## config.mk

```make
export PLATFORM = ihp-sg13g2
export DESIGN_NAME = l2_arbiter
export DESIGN_NICKNAME = d
export VERILOG_FILES = /design/src/rtl/l2_arb_pkg.sv /design/src/rtl/rr_pick_2.sv /design/src/rtl/l2_arbiter.sv
export SDC_FILE = /design/constraint.sdc
export NUM_CORES = 1
export LEC_CHECK = 0
export BUFFER_PORTS_ARGS = -buffer_cell sg13g2_buf_2
export CAP_MARGIN = 20
export CORE_AREA = 20 20 535 538
export DETAILED_ROUTE_END_ITERATION = 16
export DIE_AREA = 0 0 555 558
export GPL_TIMING_DRIVEN = 1
export MAX_ROUTING_LAYER = Metal4
export SYNTH_ARGS = -nofsm -noshare
export SYNTH_HDL_FRONTEND = slang
export SYNTH_SLANG_ARGS = --single-unit
```

## constraint.sdc

```tcl
create_clock -name clk -period 1.4 [get_ports clk]
set_clock_uncertainty 0.2 [all_clocks]
set_input_delay 0.07 -clock clk [delete_from_list [all_inputs] [get_ports clk]]
set_output_delay 0.07 -clock clk [all_outputs]
set_load 0.1 [all_outputs]
```

## src/rtl/l2_arb_pkg.sv

```systemverilog
// Shared types and default widths for the L1-to-L2 port arbiter.
package l2_arb_pkg;

  localparam int unsigned DEFAULT_ADDR_WIDTH = 32;
  localparam int unsigned DEFAULT_LINE_WIDTH = 256;

  typedef enum logic [1:0] {
    IDLE,
    SERVE_I,
    SERVE_D
  } arb_state_t;

  typedef enum logic {
    REQ_I,
    REQ_D
  } requester_t;

endpackage

```

## src/rtl/rr_pick_2.sv

```systemverilog
// Two-way round-robin chooser: on a tie, the requester that was not granted last wins.
module rr_pick_2
  import l2_arb_pkg::*;
(
  input  logic       req_i,
  input  logic       req_d,
  input  requester_t last_grant,
  output requester_t grant,
  output logic       valid
);

  always_comb begin
    grant = REQ_I;
    valid = req_i | req_d;
    if (req_i && req_d) begin
      grant = (last_grant == REQ_I) ? REQ_D : REQ_I;
    end else if (req_d) begin
      grant = REQ_D;
    end
  end

endmodule

```

## src/rtl/l2_arbiter.sv

```systemverilog
// Shares the single L2 port between the L1 I-cache and D-cache; one transaction
// is granted at a time and held until the L2 responds or the requester drops.
module l2_arbiter
  import l2_arb_pkg::*;
#(
  parameter int unsigned ADDR_WIDTH = DEFAULT_ADDR_WIDTH,
  parameter int unsigned LINE_WIDTH = DEFAULT_LINE_WIDTH
) (
  input  logic                  clk,
  input  logic                  reset,

  input  logic                  i_mem_read,
  input  logic                  i_mem_write,
  input  logic [ADDR_WIDTH-1:0] i_mem_address,
  input  logic [LINE_WIDTH-1:0] i_mem_wdata,
  output logic [LINE_WIDTH-1:0] i_mem_rdata,
  output logic                  i_mem_resp,

  input  logic                  d_mem_read,
  input  logic                  d_mem_write,
  input  logic [ADDR_WIDTH-1:0] d_mem_address,
  input  logic [LINE_WIDTH-1:0] d_mem_wdata,
  output logic [LINE_WIDTH-1:0] d_mem_rdata,
  output logic                  d_mem_resp,

  output logic                  l2_mem_read,
  output logic                  l2_mem_write,
  output logic [ADDR_WIDTH-1:0] l2_mem_address,
  output logic [LINE_WIDTH-1:0] l2_mem_wdata,
  input  logic [LINE_WIDTH-1:0] l2_mem_rdata,
  input  logic                  l2_mem_resp
);

  arb_state_t state;
  requester_t last_grant;
  requester_t pick;
  logic       pick_valid;
  logic       req_i;
  logic       req_d;

  assign req_i = i_mem_read | i_mem_write;
  assign req_d = d_mem_read | d_mem_write;

  rr_pick_2 u_pick (
    .req_i      (req_i),
    .req_d      (req_d),
    .last_grant (last_grant),
    .grant      (pick),
    .valid      (pick_valid)
  );

  // Every exit from a SERVE state passes through IDLE, so the L2 always sees
  // its request drop between transactions. Aborts keep the old priority.
  always_ff @(posedge clk or posedge reset) begin
    if (reset) begin
      state      <= IDLE;
      last_grant <= REQ_D;
    end else begin
      case (state)
        IDLE: begin
          if (pick_valid) begin
            state <= (pick == REQ_I) ? SERVE_I : SERVE_D;
          end
        end
        SERVE_I: begin
          if (l2_mem_resp) begin
            state      <= IDLE;
            last_grant <= REQ_I;
          end else if (!req_i) begin
            state <= IDLE;
          end
        end
        SERVE_D: begin
          if (l2_mem_resp) begin
            state      <= IDLE;
            last_grant <= REQ_D;
          end else if (!req_d) begin
            state <= IDLE;
          end
        end
        default: state <= IDLE;
      endcase
    end
  end

  // Datapath mux keyed on the registered grant; the idle side sees zeros.
  always_comb begin
    l2_mem_read    = 1'b0;
    l2_mem_write   = 1'b0;
    l2_mem_address = '0;
    l2_mem_wdata   = '0;
    i_mem_rdata    = '0;
    i_mem_resp     = 1'b0;
    d_mem_rdata    = '0;
    d_mem_resp     = 1'b0;
    case (state)
      SERVE_I: begin
        l2_mem_read    = i_mem_read;
        l2_mem_write   = i_mem_write;
        l2_mem_address = i_mem_address;
        l2_mem_wdata   = i_mem_wdata;
        i_mem_rdata    = l2_mem_rdata;
        i_mem_resp     = l2_mem_resp;
      end
      SERVE_D: begin
        l2_mem_read    = d_mem_read;
        l2_mem_write   = d_mem_write;
        l2_mem_address = d_mem_address;
        l2_mem_wdata   = d_mem_wdata;
        d_mem_rdata    = l2_mem_rdata;
        d_mem_resp     = l2_mem_resp;
      end
      default: ;
    endcase
  end

endmodule

```

## ihp-sg13g2_excerpts/config.mk

```make
# From ihp-sg13g2/config.mk (excerpt)
# A value set with ?= is a default, which the design's own settings replace.
export DONT_USE_CELLS += \
sg13g2_lgcp_1 \
sg13g2_sighold \
sg13g2_slgcp_1 \
sg13g2_dfrbp_2
export IO_PLACER_V ?= Metal2
export IO_PLACER_H ?= Metal3
export MIN_ROUTING_LAYER    ?= Metal2
export MAX_ROUTING_LAYER    ?= Metal5
```

## ihp-sg13g2_excerpts/tech.lef

```lef
# From ihp-sg13g2/lef/sg13g2_tech.lef (excerpt)
LAYER Metal2
  TYPE ROUTING ;
  DIRECTION VERTICAL ;
  PITCH 0.48 ;
  WIDTH 0.20 ;
END Metal2
LAYER Metal3
  TYPE ROUTING ;
  DIRECTION HORIZONTAL ;
  PITCH 0.42 ;
  WIDTH 0.20 ;
END Metal3
LAYER Metal4
  TYPE ROUTING ;
  DIRECTION VERTICAL ;
  PITCH 0.48 ;
  WIDTH 0.20 ;
END Metal4
LAYER Metal5
  TYPE ROUTING ;
  DIRECTION HORIZONTAL ;
  PITCH 0.42 ;
  WIDTH 0.20 ;
END Metal5
# From ihp-sg13g2/lef/sg13g2_stdcell.lef (excerpt)
SITE CoreSite
  CLASS CORE ;
  SIZE 0.48 BY 3.78 ;
END CoreSite
```

## ihp-sg13g2_excerpts/setRC.tcl

```tcl
# From ihp-sg13g2/setRC.tcl (excerpt)
# kohm/um and pF/um, for estimates until the routed wires are extracted.
set_layer_rc -layer Metal2 -resistance 2.53519E-03 -capacitance 1.69121E-04
set_layer_rc -layer Metal3 -resistance 1.54329E-03 -capacitance 1.82832E-04
set_layer_rc -layer Metal4 -resistance 6.31424E-04 -capacitance 1.66454E-04
set_layer_rc -layer Metal5 -resistance 6.84051E-04 -capacitance 8.57431E-05
set_wire_rc -signal -resistance 2.07259E-03 -capacitance 1.73072E-04
set_wire_rc -clock -resistance 2.48603E-03 -capacitance 1.44812E-04
```

## ihp-sg13g2_excerpts/cells.lib

```liberty
/* Excerpt of the cell library that the flow read, with its values unchanged. Cells: for some kinds
   of gate, the type with the most instances after synthesis (run 1). Some cells of the worst setup
   path after layout (run 1) are included. Some of that path's arcs have their delay table, with
   only the index points near the path's slews and loads. Where several tables fit an arc's edges,
   the slowest sets its delay; tables that set no delay on this path are left out. The other tables
   are samples, cut to their first index points. Everything else is left out. */
/* ihp-sg13g2/lib/sg13g2_stdcell_typ_1p20V_25C.lib */
library (sg13g2_stdcell_typ_1p20V_25C) {
  delay_model : table_lookup;
  capacitive_load_unit (1,pf);
  leakage_power_unit : "1pW";
  time_unit : "1ns";
  voltage_unit : "1V";
  nom_temperature : 25;
  nom_voltage : 1.2;
  operating_conditions (sg13g2_stdcell_typ_1p20V_25C) {
    process : 1;
    temperature : 25;
    voltage : 1.2;
  }
  power_lut_template (POWER_7x7ds1) {
    variable_1 : input_transition_time;
    variable_2 : total_output_net_capacitance;
  }
  lu_table_template (TIMING_DELAY_7x7ds1) {
    variable_1 : input_net_transition;
    variable_2 : total_output_net_capacitance;
  }
  cell (sg13g2_a22oi_1) {
    area : 10.8486;
    cell_leakage_power : 138.865;
    pin (Y) {
      direction : "output";
      function : "!((A1*A2)+(B1*B2))";
      timing () {
        related_pin : "B2";
        timing_sense : negative_unate;
        timing_type : combinational;
        when : "(A1 * !A2)";
        cell_fall (TIMING_DELAY_7x7ds1) {
          index_1 ("0.0186, 0.0966");
          index_2 ("0.001, 0.0234");
          values ( \
            "0.0346027, 0.128508", \
            "0.0598503, 0.170419" \
          );
        }
      }
    }
    pin (A1) {
      direction : "input";
      capacitance : 0.00310361;
    }
    pin (A2) {
      direction : "input";
      capacitance : 0.00309569;
    }
    pin (B1) {
      direction : "input";
      capacitance : 0.00303787;
    }
    pin (B2) {
      direction : "input";
      capacitance : 0.00301539;
    }
  }
  cell (sg13g2_and2_1) {
    area : 9.072;
    cell_leakage_power : 137.61;
    pin (X) {
      direction : "output";
      function : "(A*B)";
      internal_power () {
        related_pin : "B";
        rise_power (POWER_7x7ds1) {
          index_1 ("0.0186, 0.0966, 0.174");
          index_2 ("0.001, 0.0234");
          values ( \
            "0.00794628, 0.00835555", \
            "0.00769558, 0.00806195", \
            "0.00764991, 0.00795531" \
          );
        }
      }
    }
    pin (A) {
      direction : "input";
      capacitance : 0.00254256;
    }
    pin (B) {
      direction : "input";
      capacitance : 0.00253612;
    }
  }
  cell (sg13g2_buf_1) {
    area : 7.2576;
    pin (X) {
      direction : "output";
      function : "A";
      timing () {
        related_pin : "A";
        timing_sense : positive_unate;
        timing_type : combinational;
        cell_fall (TIMING_DELAY_7x7ds1) {
          index_1 ("0.0186, 0.0966");
          index_2 ("0.001, 0.0234, 0.039");
          values ( \
            "0.0526983, 0.107891, 0.142774", \
            "0.0854813, 0.142136, 0.177085" \
          );
        }
      }
    }
    pin (A) {
      direction : "input";
      capacitance : 0.00226339;
    }
  }
  cell (sg13g2_buf_8) {
    area : 23.5872;
    cell_leakage_power : 692.69;
    pin (X) {
      direction : "output";
      function : "A";
    }
    pin (A) {
      direction : "input";
      capacitance : 0.00856578;
    }
  }
  cell (sg13g2_dfrbpq_1) {
    area : 48.9888;
    cell_leakage_power : 510.516;
    pin (Q) {
      direction : "output";
      function : "IQ";
    }
    pin (CLK) {
      direction : "input";
      capacitance : 0.00276968;
    }
    pin (D) {
      direction : "input";
      capacitance : 0.00141962;
    }
    pin (RESET_B) {
      direction : "input";
      capacitance : 0.00508666;
    }
    ff (IQ,IQN) {
      clear : "RESET_B'";
      clocked_on : "CLK";
      next_state : "D";
    }
  }
  cell (sg13g2_dfrbpq_2) {
    area : 50.8032;
    pin (Q) {
      direction : "output";
      function : "IQ";
      timing () {
        related_pin : "CLK";
        timing_sense : non_unate;
        timing_type : rising_edge;
        cell_fall (TIMING_DELAY_7x7ds1) {
          index_1 ("0.0186, 0.0966");
          index_2 ("0.001, 0.0468");
          values ( \
            "0.166796, 0.229169", \
            "0.204373, 0.266674" \
          );
        }
      }
    }
    pin (CLK) {
      direction : "input";
      capacitance : 0.00277906;
    }
    pin (D) {
      direction : "input";
      capacitance : 0.00142328;
    }
    pin (RESET_B) {
      direction : "input";
      capacitance : 0.00513072;
    }
    ff (IQ,IQN) {
      clear : "RESET_B'";
      clocked_on : "CLK";
      next_state : "D";
    }
  }
  cell (sg13g2_inv_1) {
    area : 5.4432;
    cell_leakage_power : 63.0032;
    pin (Y) {
      direction : "output";
      function : "!(A)";
    }
    pin (A) {
      direction : "input";
      capacitance : 0.00286745;
    }
  }
  cell (sg13g2_inv_2) {
    area : 7.2576;
    pin (Y) {
      direction : "output";
      function : "!(A)";
      timing () {
        related_pin : "A";
        timing_sense : negative_unate;
        timing_type : combinational;
        cell_rise (TIMING_DELAY_7x7ds1) {
          index_1 ("0.0966, 0.174");
          index_2 ("0.001, 0.0468");
          values ( \
            "0.0336635, 0.126716", \
            "0.0413265, 0.160105" \
          );
        }
      }
    }
    pin (A) {
      direction : "input";
      capacitance : 0.00567488;
    }
  }
  cell (sg13g2_nor2b_2) {
    area : 12.7008;
    pin (Y) {
      direction : "output";
      function : "!(A+!B_N)";
      timing () {
        related_pin : "A";
        timing_sense : negative_unate;
        timing_type : combinational;
        cell_rise (TIMING_DELAY_7x7ds1) {
          index_1 ("0.0186, 0.0966");
          index_2 ("0.001, 0.0468");
          values ( \
            "0.0307219, 0.166918", \
            "0.0513053, 0.202243" \
          );
        }
      }
    }
    pin (A) {
      direction : "input";
      capacitance : 0.00567165;
    }
    pin (B_N) {
      direction : "input";
      capacitance : 0.00268047;
    }
  }
}
```

* Yosys cells after proc, flatten, opt, wreduce, memory -nomap -nowiden
Cells that the tools add are included.
** Operators by class
- Multiplexer cells :: 21
- Bitwise operators :: 3
- Equality and inequality tests :: 7
- Reductions and logical operators :: 5
** Operators by type and width (number)
- 256-bit 2-to-1 mux :: 2
- 256-bit case mux with 2 select lines :: 1
- 32-bit case mux with 2 select lines :: 1
- 2-bit 2-to-1 mux :: 6
- 1-bit 2-to-1 mux :: 7
- 2-bit inequality test (second input constant) :: 3
- 3-bit inequality test (second input constant) :: 2
- 1-bit case mux with 2 select lines :: 3
- 2-bit case mux with 3 select lines :: 1
- 3-bit AND reduction :: 2
- 1-bit OR :: 3
- 2-bit by 1-bit == test with 1-bit output (second input constant) :: 1
- 2-bit == test (second input constant) :: 1
- 2-bit logical NOT :: 1
- 2-bit nonzero test :: 1
- 1-bit logical AND :: 1
** Storage, ports and cells
- Output and inout bits :: 804
- Bits of input ports :: 839
- Register bits :: 3
- Word-level logic and storage cells :: 38

* Depth between registers and ports, before layout
Gate-level depths: netlist (run 1).
- Depth after elaboration :: 6
- Gate-level depth with buffers :: 7
- Mapped depth without buffers :: 3

* Hierarchy
From an unflattened synthesis (run 1), not the netlist that was laid out.
** Unflattened totals
- Cell total of the unflattened synthesis :: 1240
- Area, all modules :: 12936.6 µm²
** By module, submodules not included
- l2_arbiter :: cells an instance 1237, area an instance 12913.0 µm², sequential area each 147.0 µm², times used 1
- rr_pick_2 :: cells an instance 3, area an instance 23.6 µm², sequential area each 0.0 µm², times used 1

* Worst setup path before layout (run 1)
Ideal clock, no wire load.
- Path kind :: reg-to-output
- From :: register state[0]
- To :: output l2_mem_wdata[100]
- Path slack :: 105 ps
- Arrival :: 1025 ps
- Data required time :: 1130 ps
- Cell stages (with the launch flop) :: 8
- Buffers on the path :: 4
- Cell sequence :: dfrbpq_1 > buf_8 > nor2b_2 > buf_8 > buf_16 > buf_16 > a22oi_1 > inv_1
** On the way
- Word-level cells in the longest chain between the ends :: 2
- Elaborated cells between the ends (all ways) :: 3
- Those cells by class :: eq/ne (2); mux (1)
** Ends and longest elaborated chain
- start: declaration :: RTL line l2_arbiter.sv:34 : arb_state_t state;
- start signal: assignment :: RTL line l2_arbiter.sv:62 : state <= (pick == REQ_I) ? SERVE_I : SERVE_D;
- 2-bit == test or 2-bit by 1-bit == test with 1-bit output (tied branches) :: RTL line l2_arbiter.sv:96 : case (state)
- 256-bit case mux with 2 select lines * :: RTL line l2_arbiter.sv:96
- end: declaration :: RTL line l2_arbiter.sv:29 : output logic [LINE_WIDTH-1:0] l2_mem_wdata,
Every way passes the cells marked *; elsewhere a longest branch is shown, timed or not.

* Worst setup path in the final report (run 1)
- From :: register state[0]
- To :: output l2_mem_wdata[234]
Same word-level chain as after synthesis.

* Cells and area after synthesis (run 1), for the excerpt's cell types
** Cells by type
- and2_1 :: number 516, area of all instances 4681.2 µm²
- inv_1 :: number 293, area of all instances 1594.9 µm²
- a22oi_1 :: number 290, area of all instances 3146.1 µm²
- buf_8 :: number 84, area of all instances 1981.3 µm²
- dfrbpq_1 :: number 3, area of all instances 147.0 µm²
- nor2b_2 :: number 2, area of all instances 25.4 µm²
- other types (7) :: number 49, area of all instances 1827.1 µm²
- all cells :: number 1237, area of all instances 13402.9 µm²

* Slew, load and delay along the final worst setup path (run 1)
Extracted parasitics: loads include the wires, and delays are computed at the effective capacitance, not at the whole load.
** Launch
- Path kind :: reg-to-output
- Clock arrival at the launching flip-flop :: 0.1178 ns
** Arc by arc
- dfrbpq_2 :: arc CLK to Q, edge in and out rise to fall, wire delay to the input 0.0000 ns, slew at the input 0.0164 ns, output load 0.0141 pF, cell delay 0.1835 ns, output arrival 0.3013 ns
- buf_1 :: arc A to X, edge in and out fall to fall, wire delay to the input 0.0002 ns, slew at the input 0.0347 ns, output load 0.0068 pF, cell delay 0.0737 ns, output arrival 0.3752 ns
- nor2b_2 :: arc A to Y, edge in and out fall to rise, wire delay to the input 0.0001 ns, slew at the input 0.0305 ns, output load 0.0191 pF, cell delay 0.0885 ns, output arrival 0.4638 ns
- buf_8 :: arc A to X, edge in and out rise to rise, wire delay to the input 0.0001 ns, slew at the input 0.0942 ns, output load 0.1429 pF, cell delay 0.1409 ns, output arrival 0.6048 ns
- buf_2 :: arc A to X, edge in and out rise to rise, wire delay to the input 0.0092 ns, slew at the input 0.0875 ns, output load 0.0104 pF, cell delay 0.1038 ns, output arrival 0.7177 ns
- buf_8 :: arc A to X, edge in and out rise to rise, wire delay to the input 0.0001 ns, slew at the input 0.0348 ns, output load 0.0202 pF, cell delay 0.0712 ns, output arrival 0.7890 ns
- buf_16 :: arc A to X, edge in and out rise to rise, wire delay to the input 0.0002 ns, slew at the input 0.0239 ns, output load 0.1322 pF, cell delay 0.0826 ns, output arrival 0.8718 ns
- buf_1 :: arc A to X, edge in and out rise to rise, wire delay to the input 0.0023 ns, slew at the input 0.0455 ns, output load 0.0038 pF, cell delay 0.0694 ns, output arrival 0.9435 ns
- buf_1 :: arc A to X, edge in and out rise to rise, wire delay to the input 0.0000 ns, slew at the input 0.0262 ns, output load 0.0075 pF, cell delay 0.0720 ns, output arrival 1.0155 ns
- a22oi_1 :: arc B2 to Y, edge in and out rise to fall, wire delay to the input 0.0001 ns, slew at the input 0.0396 ns, output load 0.0129 pF, cell delay 0.0937 ns, output arrival 1.1093 ns
- inv_2 :: arc A to Y, edge in and out fall to rise, wire delay to the input 0.0002 ns, slew at the input 0.0987 ns, output load 0.0211 pF, cell delay 0.0748 ns, output arrival 1.1844 ns
- buf_16 :: arc A to X, edge in and out rise to rise, wire delay to the input 0.0003 ns, slew at the input 0.0623 ns, output load 0.1068 pF, cell delay 0.0970 ns, output arrival 1.2817 ns
** At the end point
- Arrival :: 1.2841 ns
- Data required time :: 1.1300 ns
- Path slack :: -0.1541 ns

==> run metrics, run 1 <==
Total GRT Usage=15.1%; P per Cell Area=between 1000 and 1500 nW/um^2; Vias=18018; RSZ-0062 raised after global routing=yes; post-synthesis cell count=between 1000 and 1500; die height=between 500 and 600 um; final WL=276 mm; Power, Total=83.3 mW; Slew @ Worst Pin=0.261 ns; die footprint=just over 300000 um^2; Die X=555 um; root buf cell=buf_16; CP arrival=between 1 and 1.5 ns; synthesis-stage register bit count=3; FF+latch area=around 150 um^2; clk sinks=3; CTS max path bufs=2; synth-to-layout area growth=374%; Rows=around 140; Critical Path RT=roughly 1.1 ns; Syn Nets=~2100; Final Util=between 20% and 30%; Antenna Nets Post-Route=0; most common cell after layout, fill and taps aside=buf_16; Syn Area/Cell=between 10 and 15 um^2; Placed Area=approximately 57000 um^2; Yosys warning total=1; clk slew on worst S/H paths=0.02 ns; share of cells above drive strength 1=between 70% and 80%; # nets final=roughly 4000; first drt pass iteration count=5; post-synth cell types=13; CP max-delay cell=dfrbpq_2; first-pass GRT wire length=approximately 320 mm; Final Slew Violations=0; register area share after synthesis=approximately 1.1%; worst-path maximum fanout=8; critical path type=flip-flop to output pin; total gr overflow=0; Wirelength per Cell=a little under 90 um; Final min period=about 1.6 ns; CTS tree=built; CP dominant cell by count=buf_1; number of port buffers=between 1500 and 2000; initial antenna violation count=roughly 100; Worst Setup Start Kind=flip-flop; Taps Inserted=0; most frequent cells in the layout=buf_16 (906), buf_2 (877), a22oi_1 (290); max-fanout violation count=0; Core ar.=265000 um^2; dpl cells=around 3000; Top delay family on crit path=buffers and inverters; fmax=between 600 and 700 MHz; Final Hold Vio Count=0; vias in the first global route=about 17000; leakage power total=roughly 14000 nW; Buf/Inv on CP=9; worst skew pair latency=between 0.1 and 0.15 ns; placed wire-length estimate=approximately 260 mm; GPL Wtd Cong=roughly 1.0; Remaining DRCs=0; Hold Path Class=input pin to flip-flop; violated checks=negative setup slack; Tcrit/Tclk final=111%; Initial DRC Count=around 1500; largest net degree at the start of global routing=9; outcome=finished, violations left; crit end category=output pin; Slowest Stage Delay on Critical Path=between 0.15 and 0.2 ns; CTS H-tree lvls=1; Final Cell Area=roughly 64000 um^2; VDD IR max=between 40 and 50 mV; Fillers=approximately 18000; endpoints failing setup=a little under 500; vias per cell=5.64; max_cap viols=0; worst setup margin=-0.154 ns; # IOs=1643; CP Cell Sequence=buf_1 > nor2b_2 > buf_8 > buf_2 > buf_8 > buf_16 > buf_1 > buf_1 > a22oi_1 > inv_2 > buf_16; final cell count without fillers=between 3000 and 4000; Max transition margin=~90%; Initial Util=under 10%; setup TNS=-25.11 ns; cts bufs inserted=3; post-synthesis instance area=13400 um^2; area of the multi-input gates=between 8000 and 9000 um^2
## synth_stat cells, drive strengths merged
master / n / area (um^2)
o21ai: 2 / 18.1
dfrbpq: 3 / 147
a22oi: 290 / 3150
buf: 124 / 3730
nor4: 2 / 21.8
nor2b: 2 / 25.4
and2: 516 / 4680
inv: 293 / 1590
nor2: 3 / 21.8
nor3: 2 / 18.1
## tightest hold or removal path: stages
cell	delay, ns
buf_2	0.08
nor2_1	0.08
nor4_1	0.07
## cells by family after synthesis
group	Yosys count	share of synthesized area, %
and+or+nand+nor	525	35.6
buffers and inverters	417	39.7
DFF	3	1.10
AOI/OAI and AO/OA	292	23.6
## final cells by class
class	count	share of cell area [%]
Antenna cell	100	0.857
Sequential cell	3	0.237
Timing Repair Buffer	1980	82.4
Clock buffer	3	0.214
Inverter	293	3.08
Clock inverter	1	0.00857
Multi-Input combinational cell	817	13.2
## what timing repair did
action / CTS / global route
endpoints found under the setup margin: 765 / 787
hold buffers: 0 / 0
setup buffers: 19 / 56
gates resized for setup: 310 / 537
pin swaps: 64 / 135
## stage by stage
stage,hold slack [ns],setup slack (ns)
finish,0.0217,-0.154
global route,0.0718,-0.287
CTS,0.0266,-0.193
detailed placement,0.127,-0.194
global placement,0.106,-0.234
floorplan,0.00593,0.105
## final timing paths
path / from / endpoint / slack (ns) / depth (start not counted)
hold / removal: i_mem_write / state[0] / 0.02 / 3
max in group asynchronous: reset / last_grant / 0.93 / 2
hold reg to reg: last_grant / last_grant / 0.14 / 2
min in group asynchronous: reset / state[1] / 0.05 / 2
setup reg to reg: state[1] / state[1] / 0.54 / 3
setup / recovery: state[0] / l2_mem_wdata[234] / -0.15 / 11
## sequential cells by signal (all words and copies together), names as in the netlist
signal and flops:
last_grant 1, state 2
## routing by layer
| layer | up-vias | wire length, um | track usage [%] |
|---|---|---|---|
| Metal3 | 1006 | 138000 | 20.0 |
| Metal1 | 7751 | - | - |
| Metal5 | - | 0 | - |
| Metal4 | 0 | 11200 | 0.768 |
| Metal2 | 9261 | 127000 | 23.4 |
## power by group
part | internal, mW | total [mW] | switching [mW]
Sequential | 0.178 | 0.202 | 0.0242
Clock | 0.312 | 0.382 | 0.0572
Combinational | 39.3 | 82.7 | 43.4
Power figures use the tool's default switching activity.
==> run 2, diff against run 1 <==
- ABC_AREA: default -> 1
- CORE_AREA: 20 20 535 538 -> 20 20 536 539
- DIE_AREA: 0 0 555 558 -> 0 0 556 559
==> run metrics, run 2 <==
max-fanout violation count=0 (unchanged); # nets final=4806 (+22%); synthesis-stage register bit count=3 (unchanged); register area share after synthesis=0.996% (-0.10 points); largest cells by area after synthesis=nor2_1 (26%), inv_1 (20%), o21ai_1 (18%); CTS tree=built; post-synthesis cell count=1793 (+45%); Syn Area/Cell=8.23 um^2 (-24%); Final Slew Violations=0 (unchanged); length of routed Metal4 wiring=18.4 mm (+64%); final WL=306 mm (+11%); crit end category=output pin; Syn Nets=2632 (+27%); Worst Setup Start Kind=flip-flop; total gr overflow=0 (unchanged); Synth top area share=25.5% (-9.4 points); Clock Power Share=0.5% (about the same); post-synthesis instance area=14800 um^2 (+10%); Placed Area=62900 um^2 (+9.9%); Remaining DRCs=0 (unchanged); vias in the first global route=21484 (+23%); Critical Path RT=1.13 ns (about the same); largest registers=state: 2 flops, last_grant: 1 flops; Tcrit/Tclk final=125% (+14 points); post-synth cell types=19 (+6); Power, Total=77.5 mW (-6.9%); Yosys warning total=1 (unchanged); number of port buffers=1642 (unchanged); Metal2 Routed Length=143 mm (+13%); cts bufs inserted=3 (unchanged); die height=559 um (+0.18%); first-pass GRT wire length=358 mm (+12%); Gate power share=99.3% (about the same); Vias=22355 (+24%); most instantiated cells after synthesis=inv_1 (550), nor2_1 (519), o21ai_1 (289), nand2_2 (225), nand2_1 (73); synth-to-layout area growth=401%; hold bufs inserted after CTS=0 (unchanged); most common cell in the netlist=inv_1; fmax=574 MHz (-11%); Final min period=1.74 ns (+0.189 ns); critical path type=flip-flop to output pin; Hold Path Class=input pin to asynchronous set/reset pin; Rows=136 (unchanged); GPL Wtd Cong=1.09 (+3.5%); worst setup margin=-0.344 ns (-0.189 ns); Final Util=27.9% (+3.9 points); Total GRT Usage=16.7% (+1.6 points); Initial DRC Count=2606 (+75%); Core ar.=265000 um^2 (+0.19%); most common cell after layout, fill and taps aside=buf_2; final hold slack=0.0592 ns (+0.0375 ns); worst-path maximum fanout=4 (-4); share of cells above drive strength 1=72.5% (-3.8 points); Seq pwr share=0.2% (about the same); VDD IR max=13.2 mV (-71%); # IOs=1643 (unchanged); clk slew on worst S/H paths=0.02 ns (about the same); Final Cell Area=74000 um^2 (+16%); routed wl Metal3=144 mm (+4.5%); P per Cell Area=1050 nW/um^2 (-20%); clk sinks=3 (unchanged); placed wire-length estimate=282 mm (+7.3%); initial antenna violation count=118 (+15%); CTS max path bufs=2 (unchanged); Wirelength per Cell=75.3 um (-13%); first drt pass iteration count=5 (unchanged); NetSw=39.6 mW (-9.0%); Largest Register=state; leakage power total=13500 nW (-3.5%); Slew @ Worst Pin=0.604 ns (+0.343 ns); Die X=556 um (+0.18%); largest net degree at the start of global routing=9 (unchanged); endpoints failing setup=784 (+58%); RSZ-0062 raised after global routing=yes; Antenna Nets Post-Route=0 (unchanged); die footprint=311000 um^2 (+0.36%); Max transition margin=75.9% (-14 points); Taps Inserted=0 (unchanged); setup TNS=-124.64 ns (-99.53 ns); post-synth top area cell=nor2_1; Post-synth top flop=dfrbpq_1; worst skew pair latency=0.12 ns (about the same); max_cap viols=0 (unchanged); root buf cell=buf_16; Initial Util=5.57% (+0.50 points); most frequent cells in the layout=buf_2 (1071), buf_16 (1016), inv_1 (550); highest routed metal layer=Metal4; Sw Share=51.1% (-1.2 points); CP arrival=1.47 ns (+0.19 ns); vias per cell=5.50 (-2.4%); number of flip-flops in the largest register=2 (unchanged); violated checks=negative setup slack; Pint=37.9 mW (-4.7%); outcome=finished, violations left; Final Hold Vio Count=0 (unchanged); CTS H-tree lvls=1 (unchanged)
run 2: changes by cell type after synthesis, moves of 15 or more:
| cell | change |
|---|---|
| and2_1 | -516 |
| nor2_1 | +516 |
| a22oi_1 | -290 |
| o21ai_1 | +287 |
| inv_1 | +257 |
| nand2_2 | +225 |
| buf_8 | -77 |
| nand2_1 | +73 |
| buf_2 | +69 |
| buf_4 | +18 |
| buf_16 | -15 |
run 2: final timing paths:
path / from / endpoint / slack (ns) / depth (start not counted)
min in group clk: i_mem_read / state[0] / 0.11 / 6
worst min-delay path: reset / state[1] / 0.06 / 2
worst max-delay path: state[1] / l2_mem_wdata[187] / -0.34 / 8
worst min register to register: last_grant / last_grant / 0.11 / 2
max in group asynchronous: reset / state[0] / 0.92 / 2
worst max register to register: state[1] / state[1] / -0.15 / 16
run 2: cells by family after synthesis:
family	count (synthesis)	synth area share (%)
buffers and inverters	675	35.0
flip-flops	3	0.996
AND/OR/NAND/NOR	825	46.2
AO/OA/AOI/OAI	290	17.8
run 2: through the flow:
| stage | worst slack (ns) | instances |
|---|---|---|
| 6_report | -0.344 | 4064 |
| 3_3_place_gp | -0.391 | 3859 |
| 4_1_cts | -0.390 | 3935 |
| 2_1_floorplan | -0.164 | 1793 |
| 3_5_place_dp | -0.371 | 3862 |
| 5_1_grt | -0.427 | 4064 |
run 2: final cells by class:
class / count / area, um^2
diodes: 98 / 533
clock buffers: 3 / 136
clock inverters: 1 / 5.44
fillers: 17296 / 191000
inverters: 553 / 3030
multi-input cells: 1115 / 11000
flip-flops and latches: 3 / 151
repair buffers: 2291 / 59100
run 2: repair_timing:
item,in CTS,in global routing
gates resized for setup,967,153
setup buffers,125,54
endpoints found under the setup margin,770,807
pin swaps,134,78
run 2: critical path: stages (launching register included):
cell and delay, ns:
dfrbpq_2 0.18, inv_2 0.04, nand2_2 0.09, buf_16 0.11, buf_16 0.08, buf_16 0.07, buf_16 0.07, o21ai_1 0.47
buf_16 0.22
run 2: power groups by stage:
| stage | registers, mW | logic, mW | clock network [mW] |
|---|---|---|---|
| 2_1_floorplan | 0.194 | 27.8 | 0 |
| 3_3_place_gp | 0.197 | 65.4 | 0 |
| 5_1_grt | 0.195 | 78.4 | 0.382 |
| 6_report | 0.194 | 76.9 | 0.384 |
| 4_1_cts | 0.191 | 75.2 | 0.378 |
| 3_5_place_dp | 0.196 | 65.4 | 0 |
run 2: layer usage:
| metal | global-route usage, % | vias up |
|---|---|---|
| Metal5 | - | - |
| Metal4 | 1.49 | 0 |
| Metal3 | 20.8 | 1417 |
| Metal2 | 26.8 | 11446 |
| Metal1 | - | 9492 |
